==> src/rtl/manchester_serial_rx.sv <==
// Manchester half-bit receiver: hunts for the encoded sync, decodes pairs MSB first, queues bytes onto AXI4-Stream.
// Optional saturating statistics counters are built when MANCHESTER_RX_STATS_EN is defined.
module manchester_serial_rx #(
    parameter logic [7:0] SYNC_BYTE  = 8'hD5,
    parameter int         FIFO_DEPTH = 4
) (
    input  logic        clk,
    input  logic        rst,
    input  logic        serial_in,
    output logic [7:0]  m_axis_tdata,
    output logic        m_axis_tvalid,
    input  logic        m_axis_tready,
    output logic        lock,
    output logic        code_err,
    output logic        overflow,
    output logic [15:0] stat_bytes,
    output logic [15:0] stat_errs,
    output logic [15:0] stat_ovf
);
    localparam int          AW      = $clog2(FIFO_DEPTH);
    localparam logic [AW:0] DEPTH_C = FIFO_DEPTH[AW:0];

    function automatic logic [15:0] enc(input logic [7:0] b);
        logic [15:0] e;
        for (int i = 0; i < 8; i++) e[2*i +: 2] = b[i] ? 2'b10 : 2'b01;
        return e;
    endfunction

    localparam logic [15:0] ENC_SYNC = enc(SYNC_BYTE);

    typedef enum logic {HUNT, DATA} state_t;

    state_t      state_q, state_d;
    logic [14:0] win_q;  // the oldest half-bit only matters for the compare, so it is never stored
    logic [15:0] win_d;
    logic [3:0]  hcnt_q, hcnt_d;
    logic [6:0]  acc_q, acc_d;
    logic        dec_push_q, dec_push_d;
    logic        dec_err_q, dec_err_d;
    logic [7:0]  dec_byte_q, dec_byte_d;
    logic        code_err_q, code_err_d;
    logic        overflow_q, overflow_d;
    logic [AW-1:0] wr_ptr_q, wr_ptr_d;
    logic [AW-1:0] rd_ptr_q, rd_ptr_d;
    logic [AW:0]   count_q, count_d;
    logic [7:0]    mem_q [FIFO_DEPTH];
    logic [1:0]    pair;
    logic          pair_ok;
    logic          fifo_full, fifo_push, fifo_pop;

    // Decode runs one cycle behind the sample; its verdict lands on the following edge.
    always_comb begin
        // NOTE: every output of a combinational block gets a default first so no latch is inferred.
        win_d      = {win_q, serial_in};
        pair       = win_d[1:0];
        pair_ok    = pair[1] ^ pair[0];
        state_d    = state_q;
        hcnt_d     = hcnt_q;
        acc_d      = acc_q;
        dec_push_d = 1'b0;
        dec_err_d  = 1'b0;
        dec_byte_d = dec_byte_q;
        code_err_d = dec_err_q;

        case (state_q)
            HUNT: begin
                if (win_d == ENC_SYNC) begin
                    state_d = DATA;
                    hcnt_d  = 4'd0;
                    acc_d   = 7'd0;
                end
            end
            DATA: begin
                hcnt_d = hcnt_q + 4'd1;
                if (hcnt_q[0]) begin
                    if (pair_ok) begin
                        acc_d = {acc_q[5:0], pair[1]};
                        if (hcnt_q == 4'd15) begin
                            dec_push_d = 1'b1;
                            dec_byte_d = {acc_q, pair[1]};
                        end
                    end else begin
                        dec_err_d = 1'b1;
                    end
                end
            end
            default: state_d = HUNT;
        endcase

        if (dec_err_q) begin
            state_d = HUNT;
            hcnt_d  = 4'd0;
            acc_d   = 7'd0;
        end
    end

    always_comb begin
        m_axis_tvalid = (count_q != '0);
        m_axis_tdata  = m_axis_tvalid ? mem_q[rd_ptr_q] : 8'h00;
        fifo_pop      = m_axis_tvalid & m_axis_tready;
        fifo_full     = (count_q == DEPTH_C);
        fifo_push     = dec_push_q & (~fifo_full | fifo_pop);
        overflow_d    = dec_push_q & fifo_full & ~fifo_pop;
        wr_ptr_d      = fifo_push ? wr_ptr_q + AW'(1) : wr_ptr_q;
        rd_ptr_d      = fifo_pop  ? rd_ptr_q + AW'(1) : rd_ptr_q;
        case ({fifo_push, fifo_pop})
            2'b10:   count_d = count_q + 1'b1;
            2'b01:   count_d = count_q - 1'b1;
            default: count_d = count_q;
        endcase
    end

    always_ff @(posedge clk) begin
        if (rst) begin
            state_q    <= HUNT;
            win_q      <= '0;
            hcnt_q     <= '0;
            acc_q      <= '0;
            dec_push_q <= 1'b0;
            dec_err_q  <= 1'b0;
            dec_byte_q <= '0;
            code_err_q <= 1'b0;
            overflow_q <= 1'b0;
            wr_ptr_q   <= '0;
            rd_ptr_q   <= '0;
            count_q    <= '0;
        end else begin
            state_q    <= state_d;
            win_q      <= win_d[14:0];
            hcnt_q     <= hcnt_d;
            acc_q      <= acc_d;
            dec_push_q <= dec_push_d;
            dec_err_q  <= dec_err_d;
            dec_byte_q <= dec_byte_d;
            code_err_q <= code_err_d;
            overflow_q <= overflow_d;
            wr_ptr_q   <= wr_ptr_d;
            rd_ptr_q   <= rd_ptr_d;
            count_q    <= count_d;
        end
    end

    // NOTE: storage is not reset; occupancy gates tdata, so stale entries are never visible.
    always_ff @(posedge clk) begin
        if (fifo_push) mem_q[wr_ptr_q] <= dec_byte_q;
    end

    assign lock     = (state_q == DATA);
    assign code_err = code_err_q;
    assign overflow = overflow_q;

`ifdef MANCHESTER_RX_STATS_EN
    logic [15:0] stat_bytes_q, stat_bytes_d;
    logic [15:0] stat_errs_q,  stat_errs_d;
    logic [15:0] stat_ovf_q,   stat_ovf_d;

    always_comb begin
        stat_bytes_d = stat_bytes_q;
        stat_errs_d  = stat_errs_q;
        stat_ovf_d   = stat_ovf_q;
        if (fifo_push  && stat_bytes_q != 16'hFFFF) stat_bytes_d = stat_bytes_q + 16'd1;
        if (code_err_d && stat_errs_q  != 16'hFFFF) stat_errs_d  = stat_errs_q  + 16'd1;
        if (overflow_d && stat_ovf_q   != 16'hFFFF) stat_ovf_d   = stat_ovf_q   + 16'd1;
    end

    always_ff @(posedge clk) begin
        if (rst) begin
            stat_bytes_q <= '0;
            stat_errs_q  <= '0;
            stat_ovf_q   <= '0;
        end else begin
            stat_bytes_q <= stat_bytes_d;
            stat_errs_q  <= stat_errs_d;
            stat_ovf_q   <= stat_ovf_d;
        end
    end

    assign stat_bytes = stat_bytes_q;
    assign stat_errs  = stat_errs_q;
    assign stat_ovf   = stat_ovf_q;
`else
    assign stat_bytes = 16'h0000;
    assign stat_errs  = 16'h0000;
    assign stat_ovf   = 16'h0000;
`endif

endmodule

==> config.mk <==
export PLATFORM = asap7
export DESIGN_NAME = manchester_serial_rx
export DESIGN_NICKNAME = d
export VERILOG_FILES = /design/src/rtl/manchester_serial_rx.sv
export SDC_FILE = /design/constraint.sdc
export NUM_CORES = 1
export LEC_CHECK = 0
export BUFFER_PORTS_ARGS = -buffer_cell BUFx4_ASAP7_75t_R
export CAP_MARGIN = 40
export CORE_MARGIN = 1.5
export CORE_UTILIZATION = 25
export CORNER = BC
export DETAILED_ROUTE_END_ITERATION = 8
export HOLD_SLACK_MARGIN = 15.0
export PLACE_DENSITY_LB_ADDON = 0.1
export REMOVE_ABC_BUFFERS = 1
export SLEW_MARGIN = 20
export SYNTH_ARGS = -nofsm -noshare
export SYNTH_HDL_FRONTEND = slang
export SYNTH_SLANG_ARGS = --single-unit
==> constraint.sdc <==
# times in ps, capacitances in fF
create_clock -name clk -period 190 [get_ports clk]
set_clock_uncertainty 20 [all_clocks]
set_input_delay 28.5 -clock clk [delete_from_list [all_inputs] [get_ports clk]]
set_output_delay 28.5 -clock clk [all_outputs]
set_load 2 [all_outputs]
==> asap7_excerpts/config.mk <==
# Excerpt of asap7/config.mk
# The design's config.mk overrides what is set with ?=.
export DONT_USE_CELLS          = *x1p*_ASAP7* *xp*_ASAP7*
export DONT_USE_CELLS          += SDF* ICG*
export IO_PLACER_H             ?= M4
export IO_PLACER_V             ?= M5
export MIN_ROUTING_LAYER       ?= M2
export MIN_CLK_ROUTING_LAYER   ?= M4
export MAX_ROUTING_LAYER       ?= M7
==> asap7_excerpts/tech.lef <==
# Excerpt of asap7/lef/asap7_tech_1x_201209.lef
LAYER M1
  TYPE ROUTING ;
  DIRECTION VERTICAL ;
  PITCH 0.036 ;
  WIDTH 0.018 ;
END M1
LAYER M2
  TYPE ROUTING ;
  DIRECTION HORIZONTAL ;
  WIDTH 0.018 ;
  PITCH 0.045 0.036 ;
END M2
LAYER M3
  TYPE ROUTING ;
  DIRECTION VERTICAL ;
  PITCH 0.036 ;
  WIDTH 0.018 ;
END M3
LAYER M4
  TYPE ROUTING ;
  DIRECTION HORIZONTAL ;
  PITCH 0.048 ;
  WIDTH 0.024 ;
END M4
LAYER M5
  TYPE ROUTING ;
  DIRECTION VERTICAL ;
  PITCH 0.048 ;
  WIDTH 0.024 ;
END M5
LAYER M6
  TYPE ROUTING ;
  DIRECTION HORIZONTAL ;
  PITCH 0.064 ;
  WIDTH 0.032 ;
END M6
LAYER M7
  TYPE ROUTING ;
  DIRECTION VERTICAL ;
  PITCH 0.064 ;
  WIDTH 0.032 ;
  TYPE ROUTING ;
  DIRECTION VERTICAL ;
END M7
# Excerpt of asap7/lef/asap7sc7p5t_28_R_1x_220121a.lef
SITE asap7sc7p5t
  CLASS CORE ;
  SIZE 0.054 BY 0.270 ;
END asap7sc7p5t
==> asap7_excerpts/setRC.tcl <==
# Excerpt of asap7/setRC.tcl
# Resistance in kohm and capacitance in fF, per um of wire. Final timing uses extracted values instead.
set_layer_rc -layer M2 -resistance 4.62311E-02 -capacitance 1.84542E-01
set_layer_rc -layer M3 -resistance 3.63251E-02 -capacitance 1.53955E-01
set_layer_rc -layer M4 -resistance 2.03083E-02 -capacitance 1.89434E-01
set_layer_rc -layer M5 -resistance 1.93005E-02 -capacitance 1.71593E-01
set_layer_rc -layer M6 -resistance 1.18619E-02 -capacitance 1.76146E-01
set_layer_rc -layer M7 -resistance 1.25311E-02 -capacitance 1.47030E-01
set_wire_rc -signal -resistance 3.23151E-02 -capacitance 1.73323E-01
set_wire_rc -clock -resistance 5.13971E-02 -capacitance 1.44549E-01
==> asap7_excerpts/cells.lib <==
/* Excerpt of the cell library that the flow read, with its values unchanged. Cells: for some kinds
   of gate, the type with the most total area after synthesis (run 1). Some cells of the worst setup
   path after synthesis (run 1) are included. Delay tables are given for some arcs of that path, cut
   to the rows and columns near its slews and loads. Where several tables fit an arc's edges, the
   slowest sets its delay; tables that set no delay on this path are left out. Further tables are
   examples, with their first few index points only. All files have the units and conditions of the
   first. Other cells, attributes and tables are omitted. */
/* asap7/lib/NLDM/asap7sc7p5t_INVBUF_RVT_FF_nldm_220122.lib.gz */
library (asap7sc7p5t_INVBUF_RVT_FF_nldm_211120) {
  delay_model : table_lookup;
  capacitive_load_unit (1,ff);
  leakage_power_unit : "1pW";
  time_unit : "1ps";
  voltage_unit : "1V";
  nom_temperature : 0;
  nom_voltage : 0.77;
  operating_conditions (PVT_0P77V_0C) {
    process : 1;
    temperature : 0;
    voltage : 0.77;
  }
  lu_table_template (delay_template_7x7_x1) {
    variable_1 : input_net_transition;
    variable_2 : total_output_net_capacitance;
  }
  power_lut_template (power_template_7x7_x1) {
    variable_1 : input_transition_time;
    variable_2 : total_output_net_capacitance;
  }
  cell (BUFx12f_ASAP7_75t_R) {
    area : 0.26244;
    pin (Y) {
      direction : output;
      function : "A";
      max_capacitance : 368.64;
      timing () {
        related_pin : "A";
        timing_sense : positive_unate;
        timing_type : combinational;
        cell_fall (delay_template_7x7_x1) {
          index_1 ("10, 20");
          index_2 ("5.76, 11.52, 23.04");
          values ( \
            "13.8548, 15.603, 18.5397", \
            "16.8647, 18.6264, 21.5805" \
          );
        }
      }
    }
    pin (A) {
      direction : input;
      capacitance : 2.60175;
      rise_capacitance : 2.60175;
      fall_capacitance : 2.59691;
    }
  }
  cell (BUFx2_ASAP7_75t_R) {
    area : 0.0729;
    leakage_power () {
      value : 86.9786;
    }
    pin (Y) {
      direction : output;
      function : "A";
      max_capacitance : 92.16;
      internal_power () {
        related_pin : "A";
        rise_power (power_template_7x7_x1) {
          index_1 ("5, 10, 20");
          index_2 ("1.44, 2.88, 5.76");
          values ( \
            "0.225307, 0.235589, 0.246502", \
            "0.218563, 0.227516, 0.237905", \
            "0.212837, 0.219092, 0.224657" \
          );
        }
      }
    }
    pin (A) {
      direction : input;
      capacitance : 0.577042;
      rise_capacitance : 0.577042;
      fall_capacitance : 0.576706;
    }
  }
}
/* asap7/lib/NLDM/asap7sc7p5t_OA_RVT_FF_nldm_211120.lib.gz */
library (asap7sc7p5t_OA_RVT_FF_nldm_211120) {
  lu_table_template (delay_template_7x7_x1) {
    variable_1 : input_net_transition;
    variable_2 : total_output_net_capacitance;
  }
  cell (OA211x2_ASAP7_75t_R) {
    area : 0.11664;
    leakage_power () {
      value : 109.87;
    }
    pin (Y) {
      direction : output;
      function : "(A1 * B * C) + (A2 * B * C)";
      max_capacitance : 92.16;
      timing () {
        related_pin : "B";
        timing_sense : positive_unate;
        timing_type : combinational;
        when : "(A1 * !A2 * C)";
        cell_rise (delay_template_7x7_x1) {
          index_1 ("5, 10, 20, 40");
          index_2 ("1.44, 2.88");
          values ( \
            "19.9853, 22.859", \
            "21.0047, 23.8775", \
            "23.1398, 26.0131", \
            "26.4805, 29.3783" \
          );
        }
      }
    }
    pin (A1) {
      direction : input;
      capacitance : 0.541166;
      rise_capacitance : 0.536639;
      fall_capacitance : 0.541166;
    }
    pin (A2) {
      direction : input;
      capacitance : 0.570419;
      rise_capacitance : 0.570067;
      fall_capacitance : 0.570419;
    }
    pin (B) {
      direction : input;
      capacitance : 0.437017;
      rise_capacitance : 0.437017;
      fall_capacitance : 0.430291;
    }
    pin (C) {
      direction : input;
      capacitance : 0.447261;
      rise_capacitance : 0.447261;
      fall_capacitance : 0.439142;
    }
  }
}
/* asap7/lib/NLDM/asap7sc7p5t_SIMPLE_RVT_FF_nldm_211120.lib.gz */
library (asap7sc7p5t_SIMPLE_RVT_FF_nldm_250407) {
  lu_table_template (delay_template_7x7) {
    variable_1 : input_net_transition;
    variable_2 : total_output_net_capacitance;
  }
  cell (NAND2x1_ASAP7_75t_R) {
    area : 0.08748;
    pin (Y) {
      direction : output;
      function : "(!A) + (!B)";
      max_capacitance : 46.08;
      timing () {
        related_pin : "B";
        timing_sense : negative_unate;
        timing_type : combinational;
        cell_rise (delay_template_7x7) {
          index_1 ("5, 10");
          index_2 ("0.72, 1.44");
          values ( \
            "6.22961, 8.31209", \
            "7.80387, 9.91639" \
          );
        }
      }
    }
    pin (A) {
      direction : input;
      capacitance : 1.07898;
      rise_capacitance : 1.07898;
      fall_capacitance : 1.04531;
    }
    pin (B) {
      direction : input;
      capacitance : 1.08055;
      rise_capacitance : 1.07894;
      fall_capacitance : 1.08055;
    }
  }
  cell (OR3x1_ASAP7_75t_R) {
    area : 0.08748;
    pin (Y) {
      direction : output;
      function : "(A) + (B) + (C)";
      max_capacitance : 46.08;
      timing () {
        related_pin : "A";
        timing_sense : positive_unate;
        timing_type : combinational;
        cell_fall (delay_template_7x7) {
          index_1 ("10, 20");
          index_2 ("0.72, 1.44");
          values ( \
            "19.2306, 21.7854", \
            "22.079, 24.6317" \
          );
        }
      }
    }
    pin (A) {
      direction : input;
      capacitance : 0.653695;
      rise_capacitance : 0.653695;
      fall_capacitance : 0.652467;
    }
    pin (B) {
      direction : input;
      capacitance : 0.613187;
      rise_capacitance : 0.60146;
      fall_capacitance : 0.613187;
    }
    pin (C) {
      direction : input;
      capacitance : 0.646268;
      rise_capacitance : 0.633163;
      fall_capacitance : 0.646268;
    }
  }
  cell (OR4x1_ASAP7_75t_R) {
    area : 0.10206;
    pin (Y) {
      direction : output;
      function : "(A) + (B) + (C) + (D)";
      max_capacitance : 46.08;
      timing () {
        related_pin : "B";
        timing_sense : positive_unate;
        timing_type : combinational;
        cell_fall (delay_template_7x7) {
          index_1 ("5, 10, 20");
          index_2 ("0.72, 1.44, 2.88, 5.76");
          values ( \
            "23.7375, 26.6206, 31.3224, 39.2383", \
            "24.6858, 27.5613, 32.2623, 40.1823", \
            "26.8262, 29.6945, 34.3977, 42.3257" \
          );
        }
      }
    }
    pin (A) {
      direction : input;
      capacitance : 0.65693;
      rise_capacitance : 0.65693;
      fall_capacitance : 0.65538;
    }
    pin (B) {
      direction : input;
      capacitance : 0.613645;
      rise_capacitance : 0.602144;
      fall_capacitance : 0.613645;
    }
    pin (C) {
      direction : input;
      capacitance : 0.612334;
      rise_capacitance : 0.599666;
      fall_capacitance : 0.612334;
    }
    pin (D) {
      direction : input;
      capacitance : 0.630443;
      rise_capacitance : 0.61667;
      fall_capacitance : 0.630443;
    }
  }
}
/* asap7/lib/NLDM/asap7sc7p5t_SEQ_RVT_FF_nldm_220123.lib */
library (asap7sc7p5t_SEQ_RVT_FF_nldm_220123) {
  lu_table_template (delay_template_7x7) {
    variable_1 : input_net_transition;
    variable_2 : total_output_net_capacitance;
  }
  power_lut_template (passive_power_template_7x1) {
    variable_1 : input_transition_time;
  }
  cell (DFFHQNx1_ASAP7_75t_R) {
    area : 0.2916;
    leakage_power () {
      value : 150.698;
    }
    pin (QN) {
      direction : output;
      function : "IQN";
      max_capacitance : 46.08;
      timing () {
        related_pin : "CLK";
        timing_sense : non_unate;
        timing_type : rising_edge;
        cell_fall (delay_template_7x7) {
          index_1 ("5, 10");
          index_2 ("0.72, 1.44");
          values ( \
            "32.221, 35.789", \
            "33.746, 37.3171" \
          );
        }
      }
    }
    pin (CLK) {
      direction : input;
      capacitance : 0.52201;
      rise_capacitance : 0.517449;
      fall_capacitance : 0.52201;
      internal_power () {
        when : "(!D * !QN)";
        fall_power (passive_power_template_7x1) {
          index_1 ("5, 10, 20");
          values ( \
            "0.729938, 0.724046, 0.718802" \
          );
        }
      }
    }
    pin (D) {
      direction : input;
      capacitance : 0.62135;
      rise_capacitance : 0.62135;
      fall_capacitance : 0.619256;
    }
    ff (IQN,IQNN) {
      clocked_on : "CLK";
      next_state : "!D";
    }
  }
}
==> After elaboration in Yosys (flattened, before gate mapping) <==
Memory sizes are Yosys's and may differ from the RTL's. A register that Yosys moved wholly into a read port is not among the register bits.
Index checks and enable logic that the tools add are counted.
{ "op_classes": {"bitwise": 11, "n_eq_ne": 8, "n_addsub": 5, "reduce_logical": 7, "mux": 16} }
{ "ops": {"columns": ["cell", "count"], "rows": [
  ["7-bit two-way mux", 3],
  ["16-bit equality test, second input constant", 1],
  ["7-bit one-hot mux with 2 select lines", 1],
  ["8-bit two-way mux", 1],
  ["4-bit one-hot mux with 2 select lines", 1],
  ["1-bit two-way mux", 6],
  ["3-bit one-hot mux with 2 select lines", 1],
  ["1-bit inverter", 5],
  ["2-bit by 1-bit adder with 2-bit output, second input constant", 2],
  ["4-bit by 1-bit adder with 4-bit output, second input constant", 1],
  ["1-bit bitwise AND", 4],
  ["4-bit equality test, second input constant", 1],
  ["2-bit two-way mux", 2],
  ["4-bit two-way mux", 1],
  ["2-bit by 1-bit != test with 1-bit output, second input constant", 2],
  ["4-bit AND reduction", 1],
  ["4-bit OR reduction", 1],
  ["3-bit by 1-bit adder with 3-bit output, second input constant", 1],
  ["3-bit equality test, second input constant", 1],
  ["3-bit AND reduction", 1],
  ["3-bit nonzero test", 1],
  ["3-bit OR reduction", 1],
  ["3-bit by 1-bit subtractor with 3-bit output, second input constant", 1],
  ["2-bit by 1-bit equality test with 1-bit output, second input constant", 1],
  ["other kinds (6)", 6]
]} }
{ "word_totals": {"n_memories": 1, "regBits": 46, "mem_bits_rw": 32} }
{ "mem_list": {"columns": ["name", "words", "width", "read_ports", "rd_clocked_by_memory_dff", "write_ports", "line_no", "rtl"], "rows": [
  ["mem_q", 4, 8, 1, 1, 1, "46", "logic [7:0] mem_q [FIFO_DEPTH];"]
]} }

==> Logic depth before layout (Yosys ltp) <==
Gate-level depths: netlist (run 1).
{ "depth": {"word_depth": 6, "mapped_depth": 7} }

==> Worst setup path before layout (run 1) <==
OpenSTA, ideal clock, no wires.
{ "synth_timing": {"path_kind": "reg2reg", "start": "register hcnt_q[0]", "end": "register dec_byte_q[1]", "setup_ps": 15.2, "path_buffers": 3, "t_required_ps": 154.8, "synth_period_minus_slack_ps": 195.9, "arrival_time_ps": 160.8, "path_stages_with_launch": 8, "slack_ps": -5.9, "cell_sequence": "DFFHQNx1 -> BUFx6f -> OR4x1 -> OR3x1 -> BUFx6f -> BUFx12f -> NAND2x1 -> OA211x2"} }
{ "synth_via": {"elab_chain_len": 2} }
{ "synth_rtl": {"columns": ["item", "line_no", "rtl"], "rows": [
  ["from (decl)", "36", "logic [3:0] hcnt_q, hcnt_d;"],
  ["from (signal assigned)", "130", "hcnt_q <= hcnt_d;"],
  ["4-bit equality test", "78", "if (hcnt_q == 4'd15) begin"],
  ["4-bit AND reduction (no source line) *", null, null],
  ["to (signal assigned)", "134", "dec_byte_q <= dec_byte_d;"],
  ["to (decl)", "40", "logic [7:0] dec_byte_q, dec_byte_d;"]
]} }
Every way passes the cells marked *; elsewhere a longest branch is shown, timed or not.
A chain may end at the register's enable or synchronous reset.

==> Cells and area after synthesis (run 1), for the excerpt's cell types <==
{ "synth_cells_by_type": {"columns": ["cell_type", "count", "total_area_um2"], "rows": [
  ["DFFHQNx1", 80, 23.328],
  ["BUFx2", 62, 4.520],
  ["OA211x2", 30, 3.499],
  ["NAND2x1", 38, 3.324],
  ["OR3x1", 5, 0.437],
  ["OR4x1", 4, 0.408],
  ["BUFx12f", 1, 0.262],
  ["other types (23)", 212, 19.508],
  ["all cells", 432, 55.287]
]} }

==> Worst setup path after synthesis (run 1), arc by arc <==
OpenSTA, ideal clock, no wires.
{ "synth_path_start": {"path_kind": "reg2reg", "launch_clk_at_ps": 0.0} }
{ "synth_path_arcs": {"columns": ["cell_type", "arc", "edge_in_out", "input_transition_ps", "load_cap_fF", "arc_delay_ps"], "rows": [
  ["DFFHQNx1", "CLK->QN", "rise->fall", 0.0, 1.33, 33.7],
  ["BUFx6f", "A->Y", "fall->fall", 16.7, 6.88, 17.6],
  ["OR4x1", "B->Y", "fall->fall", 9.5, 1.95, 29.1],
  ["OR3x1", "A->Y", "fall->fall", 16.4, 1.33, 23.2],
  ["BUFx6f", "A->Y", "fall->fall", 11.6, 8.00, 16.6],
  ["BUFx12f", "A->Y", "fall->fall", 10.3, 7.26, 14.4],
  ["NAND2x1", "B->Y", "fall->rise", 7.2, 0.44, 6.1],
  ["OA211x2", "B->Y", "rise->rise", 13.2, 0.62, 20.1]
]} }
{ "synth_path_end": {"arrival_time_ps": 160.8, "t_required_ps": 154.8, "slack_ps": -5.9} }

==> impl_metrics.py, run 1 <==
metrics = {
    "placed_design": {
        "pre_cts_ws_ps": -0.116,
        "io_buffer_count": 15,
        "gp_congestion": 0.517,
        "dp_hpwl_um": 762,
    },
    "route": {
        "avgViaCountPerCell": 5.74,
        "dr_wl_m3_um": 500,
        "firstDrtPassIters": 4,
        "wl_m4_um": 60,
        "drt-wirelength-per-cell_um": 1.79,
        "drtIter0Drc": 55,
        "drc": 0,
        "wirelength_um": 1070,
        "via_count": 3408,
        "wl_m2_um": 480,
        "ant_nets": 0,
    },
    "synthesis": {
        "netlist_instances": 432,
        "synth.most_common_cell": "DFFHQNx1",
        "ys_top_cells_by_area": "DFFHQNx1 (42%), BUFx2 (8.2%), OA211x2 (6.3%)",
        "async_flop_share_pct": 0,
        "yosysTopAreaCellShare_pct": 42.2,
        "synth_area_per_cell_um2": 0.128,
        "synth.distinct_cells": 30,
        "syn-cell-area_um2": 55.3,
        "ys_seq_area_share_pct": 42.2,
        "synth_common_cells": "DFFHQNx1 (80), BUFx2 (62), INVx1 (46)",
        "yosysWarnings": 1,
        "synth_top_cell_by_area": "DFFHQNx1",
        "synth-main-ff-cell": "DFFHQNx1",
        "synth-seq-cells": 80,
    },
    "die": {
        "start_util_pct": 25.5,
        "die_x_um": 17.9,
        "num_rows": 54,
        "io_pins": 64,
        "die_area_um2": 319,
        "die_y_um": 17.9,
        "core_area_um2": 217,
    },
    "worst_hold_path": {
        "worstHoldEndpoint": "win_q[10]",
        "hold_depth": 1,
        "min-delay-path-class": "reg2reg",
        "hold_start": "win_q[9]",
    },
    "critical_path": {
        "worstReg2RegEnd": "dec_byte_q[6]",
        "worstSetupPathType": "reg2out",
        "rr_startpoint": "hcnt_q[0]",
        "crit_arrival_ps": 188,
        "cp_max_fo": 5,
        "endpoint_kind": "output port",
        "r2r.worst_path.cells": 5,
        "r2r_setup_slack_ps": 5,
        "startpoint_type": "flop",
        "worstPathRequired_ps": 142,
    },
    "run_status": {
        "violations": "setup timing",
        "status": "finished with violations",
    },
    "power": {
        "clkPwrFrac_pct": 46.7,
        "pwr_density_cell_mw_per_mm2": 20600,
        "netSwitchingPower_mw": 0.292,
        "pwr-share-seq_pct": 48.8,
        "irDropWorstVdd_mv": 6.77,
        "internal_power_mw": 1.03,
        "p_comb_share_pct": 4.5,
        "swShare_pct": 22.1,
        "power.leakage_nw": 45.9,
    },
    "sta": {
        "finalSetupViolations": 9,
        "setup_ws_ps": -46.6,
        "fin_crit_ps": 237,
        "drv_slew": 0,
        "hold_viol": 0,
        "post-route-period-util_pct": 125,
        "hold_slack_ps": 16.0,
        "rsz0062_at_grt": "yes",
        "slew_headroom_pct": 77.0,
        "worst-slew-pin-transition_ps": 73.7,
        "max_freq_mhz": 4230,
    },
    "clocking": {
        "cts_buffers": 9,
        "cts_tree": "built",
        "insertion_delay_ps": 49,
        "htree_num_levels": 3,
        "clk_pin_slew_ps": 21,
        "cts-root-buf": "BUFx4",
        "ctsLongestPathBuffers": 2,
        "cts_sinks": 80,
    },
    "final_layout": {
        "layout-drive-gt1-share_pct": 32.1,
        "syn2layout_area_growth_pct": 16.1,
        "antennaDiodeCount": 0,
        "post-route-util_pct": 29.7,
        "nets": 485,
    },
    "grt": {
        "use_m2_pct": 8.96,
        "grt_util_m4_pct": 1.70,
        "grt.overflow.total": 0,
        "grt_pass1_wl_um": 1630,
        "grt_max_degree": 24,
        "top_usage_layer": "M2",
        "grt_pass1_vias": 3289,
        "grt_use_m3_pct": 7.53,
        "grt_usage_pct": 3.97,
    },
    "flow_run": {
        "cap_viol_max_count": 0,
    },
}
[routing by layer]
| layer | up-vias | part of all wire [%] |
|---|---|---|
| M1 | 1452 | - |
| M2 | 1826 | 45 |
| M3 | 101 | 47 |
| M4 | 29 | 5.6 |
| M5 | 0 | 2.3 |
| M6 | 0 | 0 |
| M7 | - | 0 |
[power groups by stage]
| stage | clock [mW] | sequential [mW] | combinational [mW] |
|---|---|---|---|
| floorplan | 0 | 0.669 | 0.0380 |
| global placement | 0 | 0.670 | 0.0546 |
| detailed placement | 0 | 0.670 | 0.0546 |
| CTS | 0.625 | 0.644 | 0.0578 |
| global route | 0.642 | 0.644 | 0.0635 |
| finish | 0.616 | 0.644 | 0.0595 |
[state kept, by name (all words and copies together) (netlist names), 2 cells and up, named ones only]
signal	count
hcnt_q	4
wr_ptr_q	2
mem_q	32
dec_byte_q	8
acc_q	7
count_q	3
rd_ptr_q	2
win_q	15
[cell type report]
| class | instances | area (um2) |
|---|---|---|
| well taps | 108 | 3.15 |
| multi-input cells | 233 | 24.3 |
| clock buffers | 13 | 2.46 |
| clock inverters | 3 | 0.248 |
| tie cells | 48 | 2.10 |
| repair buffers | 63 | 6.59 |
| flip-flops and latches | 80 | 23.4 |
| fillers | 1016 | 152 |
| inverters | 46 | 2.01 |
[critical path, cell delays in order, from the launching register on]
cell and delay, ps:
DFFHQNx2 54, BUFx3 22, NAND2x1 6, OA211x2 26, OA21x2 18, BUFx6f 12
[kinds of logic after synthesis]
kind of cell | share of synthesized area, %
other cells | 0.0791
xor+xnor | 1.45
compound gates | 21.9
buf+inv | 14.4
simple gates | 20.0
flops | 42.2
[worst max path at each step]
stage | startpoint | to | slack (ps) | cells past startpoint
after floorplan | flop | m_axis_tdata[0] | -24 | 2
after global placement | win_q[0] | acc_q[6] | 0.9 | 5
after detailed placement | win_q[0] | acc_q[6] | -0.1 | 5
after CTS | flop | m_axis_tdata[4] | -49 | 5
after global routing | flop | m_axis_tdata[7] | -55 | 5
final | flop | m_axis_tdata[7] | -47 | 5
[what timing repair did]
action                                  4_1_cts  5_1_grt
pin swaps                                     2       12
resized for setup                            15       16
hold buffers                                  7        0
endpoints found under the hold margin        27        0
cloned                                        0        4
setup buffers                                 4        3
endpoints found under the setup margin       10       35
[metrics by stage]
step           std cells  setup TNS [ps]  power, mW  instance area (um2)
2_1_floorplan        406            -899      0.707                 51.4
3_3_place_gp         560               0      0.725                 59.1
3_5_place_dp         560          -0.116      0.725                 59.1
4_1_cts              587            -391       1.33                 63.3
5_1_grt              594            -450       1.35                 64.2
6_report             594            -375       1.32                 64.2
[layout by cell type, fill, tap and decap left out, types with 4 or more instances in the layout]
| cell type | count |
|---|---|
| AND3x1 | 29 |
| AND4x1 | 4 |
| AO21x1 | 10 |
| AO32x1 | 8 |
| AOI21x1 | 26 |
| BUFx2 | 8 |
| BUFx3 | 29 |
| BUFx4 | 15 |
| BUFx6f | 18 |
| DFFHQNx1 | 77 |
| INVx1 | 46 |
| NAND2x1 | 37 |
| NOR2x1 | 23 |
| OA211x2 | 31 |
| OA21x2 | 23 |
| OAI21x1 | 6 |
| OR2x2 | 5 |
| OR3x1 | 5 |
| OR4x1 | 4 |
| TIELOx1 | 48 |
Power figures use the tool's default switching activity.
==> run 2: changes to the inputs <==
- BUFFER_PORTS_ARGS: -buffer_cell BUFx4_ASAP7_75t_R -> unset
- CTS_CLUSTER_DIAMETER: unset -> 30
- DONT_BUFFER_PORTS: unset -> 1
==> run 2 against run 1 <==
Compared with the run above:
- the flow still finishes with violations (setup timing)
- worst setup slack improved by 13 ps
- non-clock buffer count fell by 11
- critical path depth is 1 lower
- sequential power hardly changed
- critical endpoint is now m_axis_tdata[1]
- first-iteration DRC count is 3.6% lower
- routed wire length shrank 0.66%
- clock-buffer cell count unchanged
==> impl_metrics.py, run 2 (synthesis results as in run 1) <==
metrics = {
    "run_status": {
        "status": "finished with violations",
        "violations": "setup timing",
    },
    "final_layout": {
        "top_regs": "mem_q x32, win_q x15, dec_byte_q x8",
        "nets": 473,
        "mostFrequentLayoutCell": "DFFHQNx1",
        "syn2layout_area_growth_pct": 12.7,
        "fin_cells": 582,
        "largest_reg_flops": 32,
        "antennaDiodeCount": 0,
        "largest_register": "mem_q",
        "layout_common_cells": "DFFHQNx1 (79), TIELOx1 (48), INVx1 (45), NAND2x1 (37), OA211x2 (30)",
        "layout-drive-gt1-share_pct": 30.2,
    },
    "sta": {
        "drv_slew": 0,
        "fin_crit_ps": 224,
        "setup_ws_ps": -33.6,
        "hold_viol": 0,
        "post-route-period-util_pct": 118,
        "worst-slew-pin-transition_ps": 99.6,
        "max_freq_mhz": 4470,
        "slew_headroom_pct": 68.9,
        "finalSetupViolations": 9,
        "rsz0062_at_grt": "yes",
    },
    "power": {
        "total_power_mw": 1.31,
        "netSwitchingPower_mw": 0.288,
        "internal_power_mw": 1.03,
        "swShare_pct": 21.9,
        "pwr_density_cell_mw_per_mm2": 21100,
        "clkPwrFrac_pct": 46.6,
        "irDropWorstVdd_mv": 7.16,
        "p_comb_share_pct": 4.4,
        "power.leakage_nw": 43.1,
        "pwr-share-seq_pct": 49.0,
    },
    "grt": {
        "grt_usage_pct": 3.99,
        "grt_pass1_wl_um": 1620,
        "grt_pass1_vias": 3174,
        "grt.overflow.total": 0,
        "grt_max_degree": 23,
    },
    "placed_design": {
        "io_buffer_count": 0,
        "gp_congestion": 0.511,
        "dp_hpwl_um": 754,
        "pre_cts_ws_ps": 0.815,
        "dp.cells": 537,
    },
    "die": {
        "die_area_um2": 319,
        "die_x_um": 17.9,
        "start_util_pct": 25.5,
        "die_y_um": 17.9,
        "io_pins": 64,
        "core_area_um2": 217,
        "num_rows": 54,
    },
    "route": {
        "wirelength_um": 1060,
        "drc": 0,
        "avgViaCountPerCell": 5.87,
        "firstDrtPassIters": 3,
        "drt-wirelength-per-cell_um": 1.82,
        "ant_nets": 0,
        "drtIter0Drc": 53,
        "via_count": 3414,
    },
    "critical_path": {
        "r2r_setup_slack_ps": 5,
        "worstSetupPathType": "reg2out",
        "slowest_stage": "DFFHQNx2",
        "cp_max_fo": 5,
        "path_depth": 4,
        "critPathTopFamily": "flip-flops",
        "crit_arrival_ps": 175,
        "path_cells": "BUFx4f > NAND2x1 > OA211x2 > OA21x2",
        "startpoint_type": "flop",
        "rr_startpoint": "count_q[0]",
        "worstReg2RegEnd": "mem_q[2][7]",
        "worstPathRequired_ps": 142,
        "crit_buf_inv": 1,
        "r2r.worst_path.cells": 6,
        "endpoint_kind": "output port",
        "slowest_delay_ps": 52,
    },
    "clocking": {
        "insertion_delay_ps": 49,
        "cts_buffers": 9,
        "htree_num_levels": 3,
        "ctsLongestPathBuffers": 2,
        "cts-root-buf": "BUFx4",
        "cts_sinks": 80,
        "cts_tree": "built",
        "clk_pin_slew_ps": 19,
    },
    "worst_hold_path": {
        "min-delay-path-class": "reg2reg",
        "hold_depth": 1,
        "hold_start": "win_q[7]",
        "worstHoldEndpoint": "win_q[8]",
    },
    "flow_run": {
        "cap_viol_max_count": 0,
    },
}
[run 2: changes by cell type in the layout (fill, tap and decap cells not counted), sizes merged]
cell   before  now
BUF        76   65
OA211      31   30
[run 2: metrics by stage]
step	cell area, um2	hold WS (ps)	utilization [%]	setup TNS [ps]
3_5_place_dp	56.7	8.38	26.2	0
2_1_floorplan	51.4	3.23	-	-899
5_1_grt	62.3	16.6	28.8	-328
3_3_place_gp	56.7	8.45	26.2	0
4_1_cts	61.6	15.6	28.4	-272
6_report	62.3	15.7	28.8	-259
[run 2: layout make-up]
class                           instances  area [um2]
Inverter                               46        2.03
Clock inverter                          3       0.248
Timing Repair Buffer                   52        4.83
Fill cell                            1005         154
Tap cell                              108        3.15
Tie cell                               48        2.10
Sequential cell                        80        23.3
Clock buffer                           13        2.46
Multi-Input combinational cell        232        24.2
[run 2: what timing repair did]
item / in CTS / in global routing
setup buffers: 5 / 3
gates cloned: 1 / 2
resized for setup: 5 / 9
pin swaps: 4 / 4
hold buffers: 18 / 0
setup endpoints to repair: 9 / 34
endpoints found under the hold margin: 39 / 0
[run 2: power groups by stage]
stage	combinational (mW)	sequential [mW]	clock [mW]
final	0.0580	0.644	0.612
after CTS	0.0564	0.644	0.627
after floorplan	0.0380	0.669	0
after detailed placement	0.0422	0.670	0
after global placement	0.0422	0.670	0
after global routing	0.0621	0.644	0.641
[run 2: worst max-delay path by stage]
| stage | end | start |
|---|---|---|
| final | m_axis_tdata[1] | flop |
| after global routing | m_axis_tdata[2] | flop |
| after CTS | m_axis_tdata[5] | flop |
| after detailed placement | acc_q[5] | win_q[0] |
| after global placement | acc_q[6] | win_q[0] |
| after floorplan | m_axis_tdata[0] | flop |
[run 2: per-layer routing]
layer	vias to the layer above	wire length (um)	part of all wire, %	global-route usage, %
M3	122	468	44	7.19
M1	1425	-	-	-
M2	1835	501	47	9.53
M4	32	63	6.0	1.66
M7	-	0	0	0
M6	0	0	0	0
M5	0	26	2.5	1.20
[run 2: worst register-to-register path, stage delays in order (launching register included)]
cell	delay [ps]
DFFHQNx1	44
BUFx3	16
NAND2x1	12
OA211x2	34
BUFx3	23
AND3x1	17
AOI21x1	9
==> run 3: changes to the inputs <==
==> constraint.sdc (replaced) <==
# times in ps, capacitances in fF
create_clock -name clk -period 190 [get_ports clk]
set_clock_uncertainty 20 [all_clocks]
set_input_delay 0 -clock clk [delete_from_list [all_inputs] [get_ports clk]]
set_output_delay 0 -clock clk [all_outputs]
set_load 2 [all_outputs]
==> run 3 against run 2 <==
Compared with the run above:
- the run still ends with setup timing unresolved
- routed wire length decreased by 1.3%
- final area shrank 1.4%
- fmax grew 12%
- critical path depth is the same
- sequential share of layout area is 0.52 points higher
- combinational power rose by 4.0%
- die area is the same
- cell count is 0.52% higher
- critical path type unchanged
- critical endpoint is now m_axis_tdata[5]
==> impl_metrics.py, run 3 (synthesis results as in run 1) <==
metrics = {
    "die": {
        "start_util_pct": 25.5,
        "core_area_um2": 217,
        "io_pins": 64,
        "die_area_um2": 319,
        "die_y_um": 17.9,
        "num_rows": 54,
        "die_x_um": 17.9,
    },
    "placed_design": {
        "gp_congestion": 0.509,
        "io_buffer_count": 0,
        "postPlaceCellArea_um2": 56.7,
        "pre_cts_ws_ps": 0.813,
        "dp_hpwl_um": 741,
    },
    "final_layout": {
        "final_area_um2": 61.5,
        "num-fill-cells": 1007,
        "mostFrequentLayoutCell": "DFFHQNx1",
        "post-route-util_pct": 28.4,
        "largest_reg_flops": 32,
        "layout-drive-gt1-share_pct": 30.0,
        "nets": 476,
        "top_regs": "mem_q x32, win_q x15, dec_byte_q x8",
        "layout_common_cells": "DFFHQNx1 (79), TIELOx1 (48), INVx1 (46), NAND2x1 (38), OA211x2 (30)",
        "antennaDiodeCount": 0,
        "largest_register": "mem_q",
        "syn2layout_area_growth_pct": 11.2,
    },
    "power": {
        "power.leakage_nw": 41.1,
        "total_power_mw": 1.13,
        "irDropWorstVdd_mv": 5.12,
        "pwr_density_cell_mw_per_mm2": 18400,
    },
    "grt": {
        "grt_usage_pct": 3.93,
        "grt_pass1_vias": 3297,
        "grt_max_degree": 33,
        "grt_pass1_wl_um": 1620,
        "grt.overflow.total": 0,
    },
    "flow_run": {
        "cap_viol_max_count": 0,
    },
    "route": {
        "via_count": 3422,
        "drt-wirelength-per-cell_um": 1.78,
        "ant_nets": 0,
        "drc": 0,
        "avgViaCountPerCell": 5.85,
        "firstDrtPassIters": 3,
        "wirelength_um": 1040,
        "drtIter0Drc": 72,
    },
    "critical_path": {
        "path_cells": "BUFx10 > NAND2x1 > OA211x2 > OA21x2",
        "crit_arrival_ps": 180,
        "endpoint_kind": "output port",
        "slowest_stage": "DFFHQNx2",
        "slowest_delay_ps": 52,
        "worstPathRequired_ps": 170,
        "worstSetupPathType": "reg2out",
        "startpoint_type": "flop",
        "cp_max_fo": 8,
    },
    "clocking": {
        "insertion_delay_ps": 50,
        "cts-root-buf": "BUFx4",
        "cts_buffers": 9,
        "ctsLongestPathBuffers": 2,
        "cts_tree": "built",
        "cts_sinks": 80,
        "clk_pin_slew_ps": 21,
        "htree_num_levels": 3,
    },
    "sta": {
        "fin_crit_ps": 200,
        "max_freq_mhz": 5010,
        "drv_slew": 0,
        "post-route-period-util_pct": 105,
        "finalSetupViolations": 8,
        "setup_ws_ps": -9.59,
        "hold_slack_ps": 16.2,
        "hold_viol": 0,
        "rsz0062_at_grt": "yes",
        "slew_headroom_pct": 69.7,
        "worst-slew-pin-transition_ps": 96.8,
    },
    "worst_hold_path": {
        "min-delay-path-class": "reg2reg",
    },
    "run_status": {
        "violations": "setup timing",
        "status": "finished with violations",
    },
}
-- run 3: changes by cell type in the layout (fill, tap and decap cells not counted), sizes merged --
cell / change
BUF: -1
INV: +2
CKINVDC: +2
-- run 3: timing repair --
| item | in CTS | in global routing |
|---|---|---|
| setup endpoints to repair | 8 | 14 |
| gates cloned | 0 | 2 |
| pin swaps | 0 | 1 |
| endpoints found under the hold margin | 80 | 0 |
| gates resized for setup | 3 | 5 |
| setup buffers | 2 | 0 |
| hold buffers | 28 | 0 |
-- run 3: through the flow --
| stage | setup TNS, ps | cells |
|---|---|---|
| floorplan | -704 | 406 |
| global placement | 0 | 537 |
| detailed placement | 0 | 537 |
| CTS | -46.8 | 583 |
| global route | -121 | 585 |
| finish | -65.0 | 585 |
-- run 3: area by class of cell --
class	count	area, um2	area share, %
Multi-Input combinational cell	232	24.0	39.0
Tap cell	108	3.15	5.12
Tie cell	48	2.10	3.42
Clock inverter	7	1.20	1.94
Timing Repair Buffer	55	4.78	7.78
Sequential cell	80	23.3	38.0
Clock buffer	9	0.919	1.49
Inverter	46	2.01	3.27
-- run 3: per-layer routing --
metal | global-route usage (%) | vias to the layer above | routed length (um)
M3 | 7.18 | 115 | 472
M6 | 0 | 0 | 0
M2 | 9.15 | 1846 | 482
M7 | 0 | - | 0
M5 | 1.21 | 0 | 26
M4 | 1.72 | 29 | 63
M1 | - | 1432 | -
-- run 3: path summary, 6_finish.rpt --
path	startpoint	to	slack (ps)	cells past startpoint
min reg2reg	mem_q[2][4]	mem_q[2][4]	16	1
max reg2reg	win_q[0]	acc_q[6]	4	5
min	mem_q[2][4]	mem_q[2][4]	16	1
max	flop	m_axis_tdata[5]	-10	4
-- run 3: power breakdown --
group	internal, mW	total (mW)	leakage (nW)	switching (mW)
registers	0.637	0.644	12.3	0.00690
clock network	0.148	0.424	1.32	0.276
logic	0.0236	0.0603	27.4	0.0367
total	0.808	1.13	41.1	0.320
-- run 3: worst max-delay path, delay by kind of cell, from the launching register on --
kind                   cells  cell delay, ps
DFF                        1              52
and+or+nand+nor            1               7
AOI/OAI and AO/OA          2              46
buffers and inverters      1              22
